File: src/rtl/mem_port_arbiter.sv
// Two-requester arbiter for a single memory port: instruction fetch vs data load/store.
// Define MEM_ARB_ROUND_ROBIN_EN for alternating priority; otherwise data wins conflicts.
module mem_port_arbiter #(
   parameter int ADDR_WIDTH = 32,
   parameter int DATA_WIDTH = 32,
   parameter int BE_WIDTH   = DATA_WIDTH / 8
) (
   input  logic                  clk,
   input  logic                  rst,
   input  logic                  i_read,
   input  logic [ADDR_WIDTH-1:0] i_address,
   output logic [DATA_WIDTH-1:0] i_rdata,
   output logic                  i_resp,
   input  logic                  d_read,
   input  logic                  d_write,
   input  logic [BE_WIDTH-1:0]   d_byte_enable,
   input  logic [ADDR_WIDTH-1:0] d_address,
   input  logic [DATA_WIDTH-1:0] d_wdata,
   output logic [DATA_WIDTH-1:0] d_rdata,
   output logic                  d_resp,
   output logic                  mem_read,
   output logic                  mem_write,
   output logic [BE_WIDTH-1:0]   mem_byte_enable,
   output logic [ADDR_WIDTH-1:0] mem_address,
   output logic [DATA_WIDTH-1:0] mem_wdata,
   input  logic [DATA_WIDTH-1:0] mem_rdata,
   input  logic                  mem_resp
);

   typedef enum logic [1:0] {
      IDLE    = 2'b00,
      SERVE_I = 2'b01,
      SERVE_D = 2'b10
   } state_t;

   state_t                state_q, state_d;
   logic                  mem_read_q, mem_read_d;
   logic                  mem_write_q, mem_write_d;
   logic [ADDR_WIDTH-1:0] addr_q, addr_d;
   logic [DATA_WIDTH-1:0] wdata_q, wdata_d;
   logic [BE_WIDTH-1:0]   be_q, be_d;
   logic                  i_req_s, d_req_s, grant_i_s, grant_d_s;

`ifdef MEM_ARB_ROUND_ROBIN_EN
   // prio_q = 1 means the data side wins the next conflict
   logic                  prio_q, prio_d;
`endif

   always_comb begin
      i_req_s = i_read;
      d_req_s = d_read | d_write;
`ifdef MEM_ARB_ROUND_ROBIN_EN
      if (i_req_s && d_req_s) begin
         grant_d_s = prio_q;
         grant_i_s = ~prio_q;
      end else begin
         grant_d_s = d_req_s;
         grant_i_s = i_req_s;
      end
`else
      grant_d_s = d_req_s;
      grant_i_s = i_req_s & ~d_req_s;
`endif
   end

   always_comb begin
      state_d     = state_q;
      mem_read_d  = mem_read_q;
      mem_write_d = mem_write_q;
      addr_d      = addr_q;
      wdata_d     = wdata_q;
      be_d        = be_q;
`ifdef MEM_ARB_ROUND_ROBIN_EN
      prio_d      = prio_q;
`endif
      case (state_q)
         IDLE: begin
            // both read and write high is treated as a write
            if (grant_d_s) begin
               state_d     = SERVE_D;
               mem_read_d  = ~d_write;
               mem_write_d = d_write;
               addr_d      = d_address;
               wdata_d     = d_wdata;
               be_d        = d_byte_enable;
            end else if (grant_i_s) begin
               state_d     = SERVE_I;
               mem_read_d  = 1'b1;
               mem_write_d = 1'b0;
               addr_d      = i_address;
               wdata_d     = {DATA_WIDTH{1'b0}};
               be_d        = {BE_WIDTH{1'b1}};
            end else begin
               state_d     = IDLE;
            end
         end
         SERVE_I, SERVE_D: begin
            if (mem_resp) begin
               state_d     = IDLE;
               mem_read_d  = 1'b0;
               mem_write_d = 1'b0;
`ifdef MEM_ARB_ROUND_ROBIN_EN
               prio_d      = (state_q == SERVE_I);
`endif
            end else begin
               state_d     = state_q;
            end
         end
         default: begin
            state_d     = IDLE;
            mem_read_d  = 1'b0;
            mem_write_d = 1'b0;
         end
      endcase
   end

   always_ff @(posedge clk) begin
      if (rst) begin
         state_q     <= IDLE;
         mem_read_q  <= 1'b0;
         mem_write_q <= 1'b0;
         addr_q      <= {ADDR_WIDTH{1'b0}};
         wdata_q     <= {DATA_WIDTH{1'b0}};
         be_q        <= {BE_WIDTH{1'b0}};
`ifdef MEM_ARB_ROUND_ROBIN_EN
         prio_q      <= 1'b1;
`endif
      end else begin
         state_q     <= state_d;
         mem_read_q  <= mem_read_d;
         mem_write_q <= mem_write_d;
         addr_q      <= addr_d;
         wdata_q     <= wdata_d;
         be_q        <= be_d;
`ifdef MEM_ARB_ROUND_ROBIN_EN
         prio_q      <= prio_d;
`endif
      end
   end

   // responses follow mem_resp in the same cycle, only to the owner
   assign i_resp          = mem_resp & (state_q == SERVE_I);
   assign d_resp          = mem_resp & (state_q == SERVE_D);
   assign i_rdata         = mem_rdata;
   assign d_rdata         = mem_rdata;
   assign mem_read        = mem_read_q;
   assign mem_write       = mem_write_q;
   assign mem_address     = addr_q;
   assign mem_wdata       = wdata_q;
   assign mem_byte_enable = be_q;

endmodule

File: config.mk
export PLATFORM = ihp-sg13g2
export DESIGN_NAME = mem_port_arbiter
export DESIGN_NICKNAME = d
export VERILOG_FILES = /design/src/rtl/mem_port_arbiter.sv
export SDC_FILE = /design/constraint.sdc
export NUM_CORES = 1
export LEC_CHECK = 0
export BUFFER_PORTS_ARGS = -buffer_cell sg13g2_buf_1
export CAP_MARGIN = 25
export CORE_MARGIN = 20
export CORE_UTILIZATION = 40
export CTS_BUF_LIST = sg13g2_buf_8
export DETAILED_ROUTE_END_ITERATION = 10
export PLACE_DENSITY = 0.79
export SYNTH_ARGS = -nofsm -noshare
export SYNTH_HDL_FRONTEND = slang
export SYNTH_SLANG_ARGS = --single-unit
File: constraint.sdc
create_clock -name clk -period 1.04 [get_ports clk]
set_input_delay 0.104 -clock clk [delete_from_list [all_inputs] [get_ports clk]]
set_output_delay 0.104 -clock clk [all_outputs]
set_load 0.1 [all_outputs]
File: ihp-sg13g2_excerpts/config.mk
# Some lines of ihp-sg13g2/config.mk
# The design's config.mk overrides what is set with ?=.
export DONT_USE_CELLS += \
sg13g2_lgcp_1 \
sg13g2_sighold \
sg13g2_slgcp_1 \
sg13g2_dfrbp_2
export MIN_ROUTING_LAYER    ?= Metal2
export MAX_ROUTING_LAYER    ?= Metal5
File: ihp-sg13g2_excerpts/tech.lef
# Some lines of ihp-sg13g2/lef/sg13g2_tech.lef
LAYER Metal1
  TYPE ROUTING ;
  DIRECTION HORIZONTAL ;
  PITCH 0.42 ;
  WIDTH 0.16 ;
END Metal1
LAYER Metal2
  TYPE ROUTING ;
  DIRECTION VERTICAL ;
  PITCH 0.48 ;
  WIDTH 0.20 ;
END Metal2
LAYER Metal3
  TYPE ROUTING ;
  DIRECTION HORIZONTAL ;
  PITCH 0.42 ;
  WIDTH 0.20 ;
END Metal3
LAYER Metal4
  TYPE ROUTING ;
  DIRECTION VERTICAL ;
  PITCH 0.48 ;
  WIDTH 0.20 ;
END Metal4
LAYER Metal5
  TYPE ROUTING ;
  DIRECTION HORIZONTAL ;
  PITCH 0.42 ;
  WIDTH 0.20 ;
END Metal5
# Some lines of ihp-sg13g2/lef/sg13g2_stdcell.lef
SITE CoreSite
  CLASS CORE ;
  SIZE 0.48 BY 3.78 ;
END CoreSite
File: ihp-sg13g2_excerpts/setRC.tcl
# Some lines of ihp-sg13g2/setRC.tcl
# kohm/um and pF/um, for estimates until the routed wires are extracted.
set_layer_rc -layer Metal2 -resistance 2.53519E-03 -capacitance 1.69121E-04
set_layer_rc -layer Metal3 -resistance 1.54329E-03 -capacitance 1.82832E-04
set_layer_rc -layer Metal4 -resistance 6.31424E-04 -capacitance 1.66454E-04
set_layer_rc -layer Metal5 -resistance 6.84051E-04 -capacitance 8.57431E-05
set_wire_rc -signal -resistance 2.07259E-03 -capacitance 1.73072E-04
set_wire_rc -clock -resistance 2.48603E-03 -capacitance 1.44812E-04
File: ihp-sg13g2_excerpts/cells.lib
/* Excerpt of the cell library that the flow read, with its values unchanged. Cells: for some kinds
   of gate, the type with the most total area after synthesis (run 1). It also covers part of the
   worst setup path after synthesis (run 1). Some of that path's arcs have their delay table, in
   full. Everything else is left out. */
/* ihp-sg13g2/lib/sg13g2_stdcell_typ_1p20V_25C.lib */
library (sg13g2_stdcell_typ_1p20V_25C) {
  delay_model : table_lookup;
  capacitive_load_unit (1,pf);
  leakage_power_unit : "1pW";
  time_unit : "1ns";
  voltage_unit : "1V";
  input_threshold_pct_fall : 50;
  input_threshold_pct_rise : 50;
  nom_temperature : 25;
  nom_voltage : 1.2;
  output_threshold_pct_fall : 50;
  output_threshold_pct_rise : 50;
  slew_lower_threshold_pct_fall : 20;
  slew_lower_threshold_pct_rise : 20;
  slew_upper_threshold_pct_fall : 80;
  slew_upper_threshold_pct_rise : 80;
  operating_conditions (sg13g2_stdcell_typ_1p20V_25C) {
    process : 1;
    temperature : 25;
    voltage : 1.2;
  }
  lu_table_template (TIMING_DELAY_7x7ds1) {
    variable_1 : input_net_transition;
    variable_2 : total_output_net_capacitance;
  }
  cell (sg13g2_dfrbpq_1) {
    area : 48.9888;
    cell_leakage_power : 510.516;
    pin (Q) {
      direction : "output";
      function : "IQ";
    }
    pin (CLK) {
      direction : "input";
      capacitance : 0.00276968;
    }
    pin (D) {
      direction : "input";
      capacitance : 0.00141962;
    }
    pin (RESET_B) {
      direction : "input";
      capacitance : 0.00508666;
    }
    ff (IQ,IQN) {
      clear : "RESET_B'";
      clocked_on : "CLK";
      next_state : "D";
    }
  }
  cell (sg13g2_inv_1) {
    area : 5.4432;
    pin (Y) {
      direction : "output";
      function : "!(A)";
      timing () {
        related_pin : "A";
        timing_sense : negative_unate;
        timing_type : combinational;
        cell_fall (TIMING_DELAY_7x7ds1) {
          index_1 ("0.0186, 0.0966, 0.174, 0.3294, 0.6408, 1.263, 2.5074");
          index_2 ("0.001, 0.0234, 0.039, 0.0648, 0.108, 0.18, 0.3");
          values ( \
            "0.0198838, 0.0721482, 0.106608, 0.163526, 0.258838, 0.417664, 0.68239", \
            "0.0396842, 0.11785, 0.155482, 0.21366, 0.309006, 0.467732, 0.732414", \
            "0.0504068, 0.151895, 0.196172, 0.259858, 0.357974, 0.517016, 0.781368", \
            "0.0639681, 0.20284, 0.259958, 0.33725, 0.447722, 0.613551, 0.87889", \
            "0.0825663, 0.278092, 0.355484, 0.457674, 0.59548, 0.788178, 1.07181", \
            "0.10692, 0.382434, 0.493138, 0.633677, 0.820791, 1.06594, 1.40599", \
            "0.138582, 0.518518, 0.678865, 0.883179, 1.1421, 1.4823, 1.92415" \
          );
        }
      }
    }
    pin (A) {
      direction : "input";
      capacitance : 0.00286745;
    }
  }
  cell (sg13g2_mux2_1) {
    area : 18.144;
    cell_leakage_power : 246.339;
    pin (X) {
      direction : "output";
      function : "(!S*A0)+(S*A1)";
    }
    pin (A0) {
      direction : "input";
      capacitance : 0.00278055;
    }
    pin (A1) {
      direction : "input";
      capacitance : 0.00288461;
    }
    pin (S) {
      direction : "input";
      capacitance : 0.00505031;
    }
  }
  cell (sg13g2_nor2_1) {
    area : 7.2576;
    cell_leakage_power : 82.9235;
    pin (Y) {
      direction : "output";
      function : "!(A+B)";
    }
    pin (A) {
      direction : "input";
      capacitance : 0.00304068;
    }
    pin (B) {
      direction : "input";
      capacitance : 0.00291906;
    }
  }
  cell (sg13g2_nor3_1) {
    area : 9.072;
    pin (Y) {
      direction : "output";
      function : "!(A+B+C)";
      timing () {
        related_pin : "B";
        timing_sense : negative_unate;
        timing_type : combinational;
        cell_rise (TIMING_DELAY_7x7ds1) {
          index_1 ("0.0186, 0.0966, 0.174, 0.3294, 0.6408, 1.263, 2.5074");
          index_2 ("0.001, 0.0234, 0.039, 0.0648, 0.108, 0.18, 0.3");
          values ( \
            "0.0713288, 0.270165, 0.406929, 0.632144, 1.00944, 1.63824, 2.68612", \
            "0.0964829, 0.298894, 0.436026, 0.66196, 1.03993, 1.66866, 2.71678", \
            "0.112423, 0.325133, 0.462346, 0.688677, 1.06671, 1.69619, 2.74478", \
            "0.133441, 0.375226, 0.51581, 0.743072, 1.12124, 1.75103, 2.80035", \
            "0.161297, 0.45986, 0.614888, 0.851935, 1.23404, 1.86441, 2.91316", \
            "0.203621, 0.587076, 0.772111, 1.03961, 1.44614, 2.08793, 3.13766", \
            "0.268895, 0.768212, 1.00489, 1.33168, 1.80298, 2.50073, 3.58586" \
          );
        }
      }
    }
    pin (A) {
      direction : "input";
      capacitance : 0.00301098;
    }
    pin (B) {
      direction : "input";
      capacitance : 0.00302226;
    }
    pin (C) {
      direction : "input";
      capacitance : 0.00289876;
    }
  }
}
== The excerpt's cells in the synthesized netlist (run 1) ==
{| class="wikitable"
|+ Cells by type
! cell !! number !! area (um2)
|-
| dfrbpq_1 || 72 || 3,527.2
|-
| nor2_1 || 102 || 740.3
|-
| mux2_1 || 32 || 580.6
|-
| nor3_1 || 36 || 326.6
|-
| inv_1 || 11 || 59.9
|-
| other types (17) || 146 || 1,350.5
|-
| total || 399 || 6,585.0
|}

== Worst setup path after synthesis (run 1), arc by arc ==
OpenSTA, ideal clock, no wires.

* Path type: flip-flop to output port
* Launch clock arrival: 0.0000 ns

{| class="wikitable"
|+ Arcs
! cell !! pins !! transitions !! slew at the input (ns) !! fanout !! output load (pF) !! arc delay (ns) !! arrival at the output (ns)
|-
| dfrbpq_1 || CLK->Q || rise->rise || 0.0000 || 8 || 0.0255 || 0.2182 || 0.2182
|-
| inv_1 || A->Y || rise->fall || 0.1114 || 3 || 0.0084 || 0.0688 || 0.2870
|-
| nor3_1 || B->Y || fall->rise || 0.0487 || 1 || 0.1000 || 0.9513 || 1.2383
|}

* Arrival: 1.2383 ns
* Required time: 0.9360 ns
* Slack: -0.3023 ns

==> results of run 1 <==
placed cells by master (no fill, tap or decap), drive strengths merged, types with 2 or more instances in the layout:
cell type,instances
mux2,32
buf,243
inv,19
a21oi,3
a21o,2
o21ai,2
nor2b,2
nor3,36
or2,2
nand3,2
a221oi,4
tiehi,72
a22oi,33
dfrbpq,72
nor2,102
logic make-up after synthesis:
logic type                synth area share, %
DFF                                      53.6
xor gates and xnor gates                0.220
and+or+nand+nor                          17.3
buffers and inverters                    12.5
AOI/OAI and AO/OA                        7.48
other                                   0.110
muxes                                    8.82
per-stage QoR:
| step | util, % | cells |
|---|---|---|
| 2_1_floorplan | - | 470 |
| 3_3_place_gp | 52.1 | 603 |
| 3_5_place_dp | 52.1 | 603 |
| 4_1_cts | 55.0 | 628 |
| 5_1_grt | 55.1 | 629 |
| 6_report | 55.1 | 629 |
power groups by stage:
stage                     Sequential [mW]  Clock [mW]  Combinational [mW]
after floorplan                      4.99           0               0.961
after CTS                            4.14        2.03                1.80
final                                4.14        1.97                1.80
after global placement               4.16           0                1.77
after detailed placement             4.17           0                1.79
after global routing                 4.16        2.13                1.91
timing repair:
item	CTS	global route
setup endpoints to repair	13	12
hold buffers	0	0
pin swaps	0	2
resized for setup	5	2
setup buffers	0	1
metal layers:
layer	wire length, microns	global-route usage (%)	vias up
Metal2	8640	19.1	1420
Metal1	-	-	1716
Metal4	86	0.0484	0
Metal3	6890	11.7	19
Metal5	0	0	-
synth_stat cells, drive strengths merged:
| master | number | area (sq um) |
|---|---|---|
| a21oi | 3 | 32.7 |
| tiehi | 1 | 7.26 |
| a22oi | 33 | 358 |
| nor2b | 2 | 18.1 |
| o21ai | 2 | 18.1 |
| and3 | 1 | 12.7 |
| mux2 | 32 | 581 |
| a21o | 2 | 25.4 |
| nor3 | 36 | 327 |
| buf | 92 | 762 |
| a221oi | 4 | 58.1 |
| nand3 | 2 | 18.1 |
| nor2 | 102 | 740 |
| or2 | 2 | 18.1 |
| nand2 | 1 | 7.26 |
| xor2 | 1 | 14.5 |
| inv | 11 | 59.9 |
| dfrbpq | 72 | 3530 |
registers in the layout (all words and copies together), names as in the netlist:
register and count:
mem_address 32, mem_wdata 32, mem_byte_enable 4, state_q 2, mem_read 1, mem_write 1
final cells by class:
type / count / area share [%]
Sequential cell: 72 / 40.0
Multi-Input combinational cell: 223 / 25.4
Timing Repair Buffer: 226 / 22.9
Tie cell: 72 / 5.93
Clock buffer: 17 / 4.55
Inverter: 11 / 0.679
Clock inverter: 8 / 0.494
worst min-delay path, delay by kind of cell:
| family | cells | cell delay [ps] |
|---|---|---|
| buffers and inverters | 1 | 50 |
| AO/OA/AOI/OAI | 1 | 60 |
| AND/OR/NAND/NOR | 1 | 40 |
final timing paths:
kind | slack [ps] | cells after the start | to
setup / recovery | 50 | 6 | mem_wdata[8]
hold / removal | 60 | 3 | mem_wdata[9]
setup reg to reg | 50 | 6 | mem_wdata[8]
hold reg to reg | 310 | 2 | mem_address[19]
==> metrics.yaml, run 1 <==
floorplanning:
  tapCellCount: 0
  die-width_microns: 168
  dieHeight_microns: 168
  core_sq_um: 16000
  io_pins: 274
  die_area_sq_um: 28300
  core.rowCount: 33
  start_util_pct: 41.2
global_route:
  grt_pass1_vias: 3448
  grt_max_degree: 17
  track_usage_pct: 7.48
  antenna_found_initial: 0
  grt_pass1_wl_microns: 23700
  grt.overflow.total: 0
synth:
  syn_avg_cell_area_sq_um: 16.5
  synth.lib_cells_used.distinct: 22
  synth-seq-cells: 72
  syn_area_sq_um: 6590
  synthCells: 399
  synth_seq_area_share_pct: 53.6
  yosys_warnings: 1
worst_setup_path:
  required_ps: 1140
  cp-startpoint: "state_q[0]"
  path_buf_inv: 2
  reg2reg_from: "state_q[0]"
  critPathKind: "reg2reg"
  max_stage_delay_ps: 180
  cp_slowest_cell: "a21o_2"
  worst_setup_path_end_kind: "register"
  cp_data_arrival_time_ps: 1090
  critical_path.top_delay_family: "compound AO/OA/AOI/OAI gates"
  crit_path_start_kind: "register"
  crit_fanout: 8
  worstPathCellList: "or2_1, a21o_2, buf_8, buf_2, a22oi_1, nor2_1"
pwr:
  combinationalPowerShare_pct: 22.7
  power.internal_mw: 5.76
  power_mw: 7.91
  clkPwrFrac_pct: 24.9
  irDropWorstVdd_mv: 17.0
  seq_power_share_pct: 52.4
  powerDensity_nw_per_um2: 897
  swShare_pct: 27.1
  p_switching_mw: 2.15
  leakagePower_nw: 500
sta:
  fin_skew_ps: 6.24
  drv_fanout: 1
  fmax_mhz: 1010
  fin_crit_sh_pct: 95.1
  setup_viol: 0
  hold_violations: 0
  relSlewSlack_pct: 90.9
  hold_slack_ps: 59.1
  slew_violations: 0
  min_period_ps: 990
  tightest_slew_ps: 229
  setup_slack_ps: 50.5
  tns_ps: 0
clocking:
  cts_tree: "done"
  clock_latency_ps: 220
  clk_pin_slew_ps: 30
  ctsRootBufferMaster: "buf_8"
  cts.sinks: 72
  clk_path_buf_depth: 2
  h-tree-depth: 4
  cts_buffers: 17
layout:
  syn_to_final_growth_pct: 33.8
  regArea_sq_um: 3530
  diodes: 0
  fin_area_sq_um: 8810
  multi_input_area_sq_um: 2240
  nets: 761
  layout-drive-gt1-share_pct: 18.8
  fill_cells: 889
hold_path:
  min_path_type: "in2reg"
  holdCritStartpoint: "d_wdata[9]"
placed_design:
  dp_slack_ps: -106
  hpwl_microns: 13000
  place_congestion: 0.590
  portBuffers: 177
  placed_area_sq_um: 8330
routing:
  avgViaCountPerCell: 5.02
  routed-via-count: 3155
  drtIter0Drc: 152
  wl_microns: 15600
  route.detailed.drc: 0
  wire_per_inst_microns: 24.8
  antenna_left: 0
  first_pass_iters: 4
status:
  violations: "max-fanout violations"
  status: "finished with violations"
run:
  maxCapViolCount: 0
(Power assumes the default switching activity.)
==> run 2, diff against run 1 <==
BUFFER_PORTS_ARGS = -buffer_cell sg13g2_buf_2   (was -buffer_cell sg13g2_buf_1)
==> run 2 against run 1 <==
  * The flow still finishes with violations (max-fanout violations)
  * Non-clock buffer count rose by 7
  * Total power rose by 0.78%
  * Sequential power barely moved
  * Setup slack improved by 16 ps
  * Die area did not move
  * Utilization rose by 1.5 points
  * Register-to-register slack improved by 20 ps
  * Clock power barely moved
  * Final area rose by 2.8%
  * Clock skew fell by 3.6 ps
  * Wire length rose by 3.8%
  * Count of clock-buffer cells in the layout did not move
  * Critical path type unchanged
  * Critical endpoint is now mem_wdata[10]
  * Largest power group unchanged
==> metrics.yaml, run 2 (synthesis results as in run 1) <==
status:
  status: "finished with violations"  # unchanged
  violations: "max-fanout violations"  # unchanged
layout:
  layout-drive-gt1-share_pct: 35.7  # was 18.8%
  fill_cells: 898  # was 889
  final_common_cell: "buf_2"  # was buf_1
  nets: 768  # was 761
  final_cell_mix: "188 x buf_2, 101 x nor2_1, 72 x dfrbpq_1, 72 x tiehi, 34 x nor3_1"  # was 128 x buf_1, 102 x nor2_1, 79 x buf_2, 72 x dfrbpq_1, 72 x tiehi
  diodes: 0  # unchanged
  stdcell_count: 636  # was 629
  syn_to_final_growth_pct: 37.5  # was 33.8%
clocking:
  clk_pin_slew_ps: 30  # about the same
  cts_tree: "done"  # unchanged
  clk_path_buf_depth: 2  # unchanged
  cts_buffers: 17  # unchanged
  h-tree-depth: 4  # unchanged
  cts.sinks: 72  # unchanged
  clock_latency_ps: 220  # about the same
  ctsRootBufferMaster: "buf_8"  # unchanged
  cts_hold_buf: 0  # unchanged
pwr:
  power.internal_mw: 5.82  # was 5.76 mW
  leakagePower_nw: 488  # was 500 nW
  clkPwrFrac_pct: 24.6  # was 24.9%
  irDropWorstVdd_mv: 21.7  # was 17.0 mV
  powerDensity_nw_per_um2: 880  # was 897 nW/um^2
  power_mw: 7.97  # was 7.91 mW
  swShare_pct: 27.0  # was 27.1%
  seq_power_share_pct: 52.0  # was 52.4%
  combinationalPowerShare_pct: 23.5  # was 22.7%
  p_switching_mw: 2.15  # about the same
routing:
  wl_microns: 16200  # was 15600 microns
  route.detailed.drc: 0  # unchanged
  avgViaCountPerCell: 5.05  # was 5.02
  drtIter0Drc: 160  # was 152
  wire_per_inst_microns: 25.5  # was 24.8 microns
  routed-via-count: 3212  # was 3155
  first_pass_iters: 4  # unchanged
  antenna_left: 0  # unchanged
sta:
  hold_violations: 0  # unchanged
  min_period_ps: 973  # was 990 ps
  fin_crit_sh_pct: 93.6  # was 95.1%
  fin_skew_ps: 2.66  # was 6.24 ps
  tns_ps: 0  # unchanged
  hold_slack_ps: 65.7  # was 59.1 ps
  rsz0062_at_grt: "true"
  setup_viol: 0  # unchanged
  relSlewSlack_pct: 91.0  # was 90.9%
  slew_violations: 0  # unchanged
  drv_fanout: 1  # unchanged
  setup_slack_ps: 66.5  # was 50.5 ps
  tightest_slew_ps: 226  # was 229 ps
  fmax_mhz: 1030  # was 1010 MHz
placed_design:
  place_congestion: 0.592  # was 0.590
  dp.cells: 609  # was 603
  dp_slack_ps: -59.4  # was -106 ps
  hpwl_microns: 13600  # was 13000 microns
  portBuffers: 177  # unchanged
worst_setup_path:
  worst_setup_path_end_kind: "register"  # unchanged
  critPathKind: "reg2reg"  # unchanged
  required_ps: 1140  # about the same
  reg2reg_slack_ps: 70  # was 50 ps
  crit_path_start_kind: "register"  # unchanged
  cp_data_arrival_time_ps: 1070  # was 1090 ps
  r2r-end: "mem_wdata[10]"  # was mem_wdata[8]
  ff2ff_path_depth: 7  # was 6
  reg2reg_from: "state_q[1]"  # was state_q[0]
  crit_fanout: 7  # was 8
floorplanning:
  core_sq_um: 16000  # unchanged
  die_area_sq_um: 28300  # unchanged
  die-width_microns: 168  # unchanged
  tapCellCount: 0  # unchanged
  io_pins: 274  # unchanged
  dieHeight_microns: 168  # unchanged
  core.rowCount: 33  # unchanged
  start_util_pct: 41.2  # unchanged
global_route:
  grt_pass1_vias: 3439  # was 3448
  grt_max_degree: 17  # unchanged
  track_usage_pct: 7.58  # was 7.48%
  antenna_found_initial: 0  # unchanged
  grt_pass1_wl_microns: 24000  # was 23700 microns
  grt.overflow.total: 0  # unchanged
hold_path:
  holdCritStartpoint: "d_wdata[12]"  # was d_wdata[9]
  hold_end: "mem_wdata[12]"  # was mem_wdata[9]
  min_path_cells: 3  # unchanged
  min_path_type: "in2reg"  # unchanged
run:
  maxCapViolCount: 0  # unchanged
-- run 2: cell count changes in the layout (fill, tap and decap cells not counted), sizes merged --
cell	before	now
buf	243	250
-- run 2: repair_timing --
item | CTS | global route
setup buffers | 1 | 1
pin swaps | 0 | 2
gates resized for setup | 4 | 10
endpoints found under the setup margin | 12 | 38
-- run 2: power by group through the flow --
stage               sequential (mW)  combinational, mW  clock [mW]
floorplan                      4.99              0.961           0
global placement               4.16               1.81           0
detailed placement             4.18               1.84           0
CTS                            4.14               1.86        2.01
global route                   4.16               1.97        2.10
finish                         4.14               1.87        1.96
-- run 2: worst max path at each step --
stage	startpoint	end	slack, ps	cells after the start
after floorplan	state_q[1]	mem_byte_enable[0]	40	7
after global placement	d_read	mem_wdata[4]	6	7
after detailed placement	d_read	mem_wdata[2]	-60	7
after CTS	state_q[1]	mem_wdata[22]	0.6	7
after global routing	state_q[1]	mem_wdata[14]	-8	6
final	state_q[1]	mem_wdata[10]	70	7
-- run 2: per-stage QoR --
step | util, % | instance area, sq um
floorplan | - | 7110
global placement | 53.3 | 8520
detailed placement | 53.3 | 8520
CTS | 56.4 | 9010
global route | 56.7 | 9060
finish | 56.7 | 9060
-- run 2: layout make-up --
| type | instances | area, sq um | share of cell area, % |
|---|---|---|---|
| Sequential cell | 72 | 3530 | 38.9 |
| Timing Repair Buffer | 233 | 2260 | 24.9 |
| Multi-Input combinational cell | 223 | 2250 | 24.8 |
| Tie cell | 72 | 523 | 5.77 |
| Clock buffer | 17 | 401 | 4.43 |
| Inverter | 11 | 59.9 | 0.661 |
| Clock inverter | 8 | 43.5 | 0.481 |
-- run 2: metal layers --
layer | wire, microns | global-route usage [%] | up-vias | part of all wire, %
Metal1 | - | - | 1720 | -
Metal2 | 9170 | 19.5 | 1458 | 57
Metal3 | 6910 | 11.7 | 34 | 43
Metal4 | 121 | 0.0484 | 0 | 0.75
Metal5 | 0 | 0 | - | 0
-- run 2: worst max-delay path, cell delays in order, from the launching register on --
cell and delay (ps):
dfrbpq_1 180, or2_1 130, buf_2 100, nor2_2 90
buf_8 100, buf_1 110, a22oi_1 80, nor2_1 60
==> run 3, diff against run 2 <==
ABC_AREA = 1   (was default)
CORE_ASPECT_RATIO = 1.25   (was default)
CORE_UTILIZATION = 41   (was 40)
GPL_TIMING_DRIVEN = 0   (was default)
PLACE_DENSITY = 0.8   (was 0.79)
==> run 3 against run 2 <==
  * The run still ends with max-fanout violations unresolved
  * Final cell count increased by 27%
  * Non-clock buffer count increased by 136
  * Total power increased by 9.2%
  * First-iteration DRC count decreased by 6.9%
  * Global-route usage increased by 2.0 points
  * Area after synthesis increased by 2.5%
  * Maximum frequency decreased by 1.9%
  * Sequential power about the same
  * Critical path type unchanged
  * Critical endpoint is now mem_address[20]
  * Largest power group unchanged
==> metrics.yaml, run 3 <==
synth:
  syn_avg_cell_area_sq_um: 15.5  # was 16.5 sq um
  synth_area_leader_cell: "dfrbpq_1"  # unchanged
  synth_most_common_cell: "a21oi_1"  # was nor2_1
  synth_seq_area_share_pct: 52.3  # was 53.6%
  ys.flop_type: "dfrbpq_1"  # unchanged
  synth_common_cells: "103 x a21oi_1, 72 x dfrbpq_1, 70 x buf_1, 40 x nand2_1, 36 x o21ai_1"  # was 102 x nor2_1, 75 x buf_1, 72 x dfrbpq_1, 36 x nor3_1, 33 x a22oi_1
  synth.top_cell.area_share_pct: 52.3  # was 53.6%
  synth.lib_cells_used.distinct: 19  # was 22
  synthTopCellsByArea: "dfrbpq_1 52%, a21oi_1 14%, buf_1 7.5%, nand2_2 4.8%, o21ai_1 4.8%"  # was dfrbpq_1 54%, nor2_1 11%, mux2_1 8.8%, buf_1 8.3%, a22oi_1 5.4%
  syn_area_sq_um: 6750  # was 6590 sq um
  synthCells: 435  # was 399
  yosys_warnings: 1  # unchanged
  synth-seq-cells: 72  # unchanged
sta:
  drv_fanout: 1  # unchanged
  fin_crit_sh_pct: 95.4  # was 93.6%
  hold_slack_ps: 56.7  # was 65.7 ps
  setup_viol: 0  # unchanged
  tightest_slew_ps: 235  # was 226 ps
  hold_violations: 0  # unchanged
  min_period_ps: 993  # was 973 ps
  fin_skew_ps: 4.38  # was 2.66 ps
  tns_ps: 0  # unchanged
  rsz0062_at_grt: "true"  # unchanged
  fmax_mhz: 1010  # was 1030 MHz
  slew_violations: 0  # unchanged
  relSlewSlack_pct: 90.6  # was 91.0%
  setup_slack_ps: 47.5  # was 66.5 ps
worst_setup_path:
  ff2ff_path_depth: 9  # was 7
  cp-endpoint: "mem_address[20]"  # was mem_wdata[10]
  crit_fanout: 8  # was 7
  reg2reg_from: "state_q[1]"  # unchanged
  max_stage_delay_ps: 190  # was 180 ps
  cp-startpoint: "state_q[1]"  # unchanged
  worst_setup_path_end_kind: "register"  # unchanged
  cp_data_arrival_time_ps: 1080  # was 1070 ps
  critPathKind: "reg2reg"  # unchanged
  worstPathCellList: "nor2_2, inv_2, a21oi_2, buf_8, buf_16, buf_16, buf_16, o21ai_1, a21oi_1"  # was or2_1, buf_2, nor2_2, buf_8, buf_1, a22oi_1, nor2_1
  cp_slowest_cell: "dfrbpq_2"  # was dfrbpq_1
  r2r-end: "mem_address[20]"  # was mem_wdata[10]
  worst_path_most_repeated_cell: "buf_16"
  crit_path_start_kind: "register"  # unchanged
  reg2reg_slack_ps: 50  # was 70 ps
  required_ps: 1130  # was 1140 ps
global_route:
  grt_pass1_vias: 3928  # was 3439
  antenna_found_initial: 0  # unchanged
  grt.overflow.total: 0  # unchanged
  grt_pass1_wl_microns: 29800  # was 24000 microns
  grt_max_degree: 17  # unchanged
  track_usage_pct: 9.61  # was 7.58%
status:
  violations: "max-fanout violations"  # unchanged
  status: "finished with violations"  # unchanged
layout:
  syn_to_final_growth_pct: 55.3  # was 37.5%
  fin_area_sq_um: 10500  # was 9060 sq um
  diodes: 0  # unchanged
  stdcell_count: 808  # was 636
  layout-drive-gt1-share_pct: 42.9  # was 35.7%
  final_common_cell: "buf_2"  # unchanged
  final_cell_mix: "269 x buf_2, 103 x a21oi_1, 80 x buf_1, 72 x tiehi, 70 x dfrbpq_1"  # was 188 x buf_2, 101 x nor2_1, 72 x dfrbpq_1, 72 x tiehi, 34 x nor3_1
  utilization_pct: 65.6  # was 56.7%
  nets: 940  # was 768
routing:
  routed-via-count: 3887  # was 3212
  wire_per_inst_microns: 25.8  # was 25.5 microns
  metal3WireLength_microns: 8300  # was 6910 microns
  metal4_length_microns: 403  # was 121 microns
  avgViaCountPerCell: 4.81  # was 5.05
  route.detailed.drc: 0  # unchanged
  drtIter0Drc: 149  # was 160
  first_pass_iters: 4  # unchanged
  wl_microns: 20900  # was 16200 microns
  metal2_length_microns: 12200  # was 9170 microns
  antenna_left: 0  # unchanged
pwr:
  irDropWorstVdd_mv: 25.9  # was 21.7 mV
  powerDensity_nw_per_um2: 831  # was 880 nW/um^2
  power_mw: 8.71  # was 7.97 mW
  leakagePower_nw: 418  # was 488 nW
clocking:
  clk_path_buf_depth: 2  # unchanged
  ctsRootBufferMaster: "buf_8"  # unchanged
  clk_pin_slew_ps: 30  # about the same
  cts.sinks: 72  # unchanged
  cts_buffers: 17  # unchanged
  h-tree-depth: 4  # unchanged
  cts_tree: "done"  # unchanged
  cts_hold_buf: 0  # unchanged
  clock_latency_ps: 220  # about the same
run:
  maxCapViolCount: 0  # unchanged
floorplanning:
  io_pins: 274  # unchanged
  core_sq_um: 16000  # about the same
  die_area_sq_um: 28400  # was 28300 sq um
  core.rowCount: 37  # was 33
  dieHeight_microns: 183  # was 168 microns
  tapCellCount: 0  # unchanged
  die-width_microns: 155  # was 168 microns
  start_util_pct: 42.2  # was 41.2%
placed_design:
  hpwl_microns: 17900  # was 13600 microns
  dp_slack_ps: -419  # was -59.4 ps
  place_congestion: 0.601  # was 0.592
  placed_area_sq_um: 9640  # was 8520 sq um
  dp.cells: 774  # was 609
  portBuffers: 240  # was 177
hold_path:
  min_path_type: "in2reg"  # unchanged
-- run 3: changes by cell type after synthesis, moves of 31 or more --
cell	change
a21oi_1	+101
nor2_1	-101
nand2_1	+39
nor3_1	-34
o21ai_1	+34
a22oi_1	-33
mux2_1	-32
nor2b_1	+31
-- run 3: area by class of cell --
| cell class | instances | area, sq um |
|---|---|---|
| plain buffers | 92 | 853 |
| clock buffers | 17 | 401 |
| clock inverters | 8 | 43.5 |
| fillers | 839 | 5500 |
| inverters | 13 | 76.2 |
| multi-input cells | 257 | 2340 |
| flip-flops and latches | 72 | 3530 |
| tie cells | 72 | 523 |
| repair buffers | 277 | 2710 |
-- run 3: routing by layer --
layer | part of all wire [%] | global-route usage, % | up-vias
Metal1 | - | - | 2094
Metal2 | 58 | 26.2 | 1731
Metal3 | 40 | 13.7 | 62
Metal4 | 1.9 | 0.0969 | 0
Metal5 | 0 | 0 | -
-- run 3: logic make-up after synthesis --
logic type / count (synthesis) / share of synthesized area, %
AO/OA/AOI/OAI: 140 / 18.9
XOR/XNOR: 1 / 0.215
buffers and inverters: 105 / 13.1
flip-flops: 72 / 52.3
other: 1 / 0.108
AND/OR/NAND/NOR: 116 / 15.4
-- run 3: critical path: cells and delay by family, from the launching register on --
family	cells	cell delay [ps]
simple gates	1	80
flops	1	190
compound gates	3	240
buf+inv	5	370
-- run 3: how the worst min path moves through the flow --
stage | startpoint | endpoint | slack, ps | cells after the start
global placement | mem_byte_enable[0] | mem_byte_enable[0] | 280 | 2
CTS | d_wdata[26] | mem_wdata[26] | 40 | 3
detailed placement | d_wdata[26] | mem_wdata[26] | 280 | 3
floorplan | d_wdata[10] | mem_wdata[10] | 210 | 2
global route | d_wdata[10] | mem_wdata[10] | 40 | 3
finish | d_wdata[26] | mem_wdata[26] | 60 | 3
-- run 3: repair_timing --
action,in CTS,in global routing
gates resized for setup,21,30
setup buffers,5,4
gates cloned,0,0
hold endpoints to repair,0,0
setup endpoints to repair,64,51
pin swaps,2,4
-- run 3: power by group --
group          switching [mW]  internal (mW)
Combinational            1.87          0.712
Clock                   0.766           1.21
Sequential             0.0858           4.06
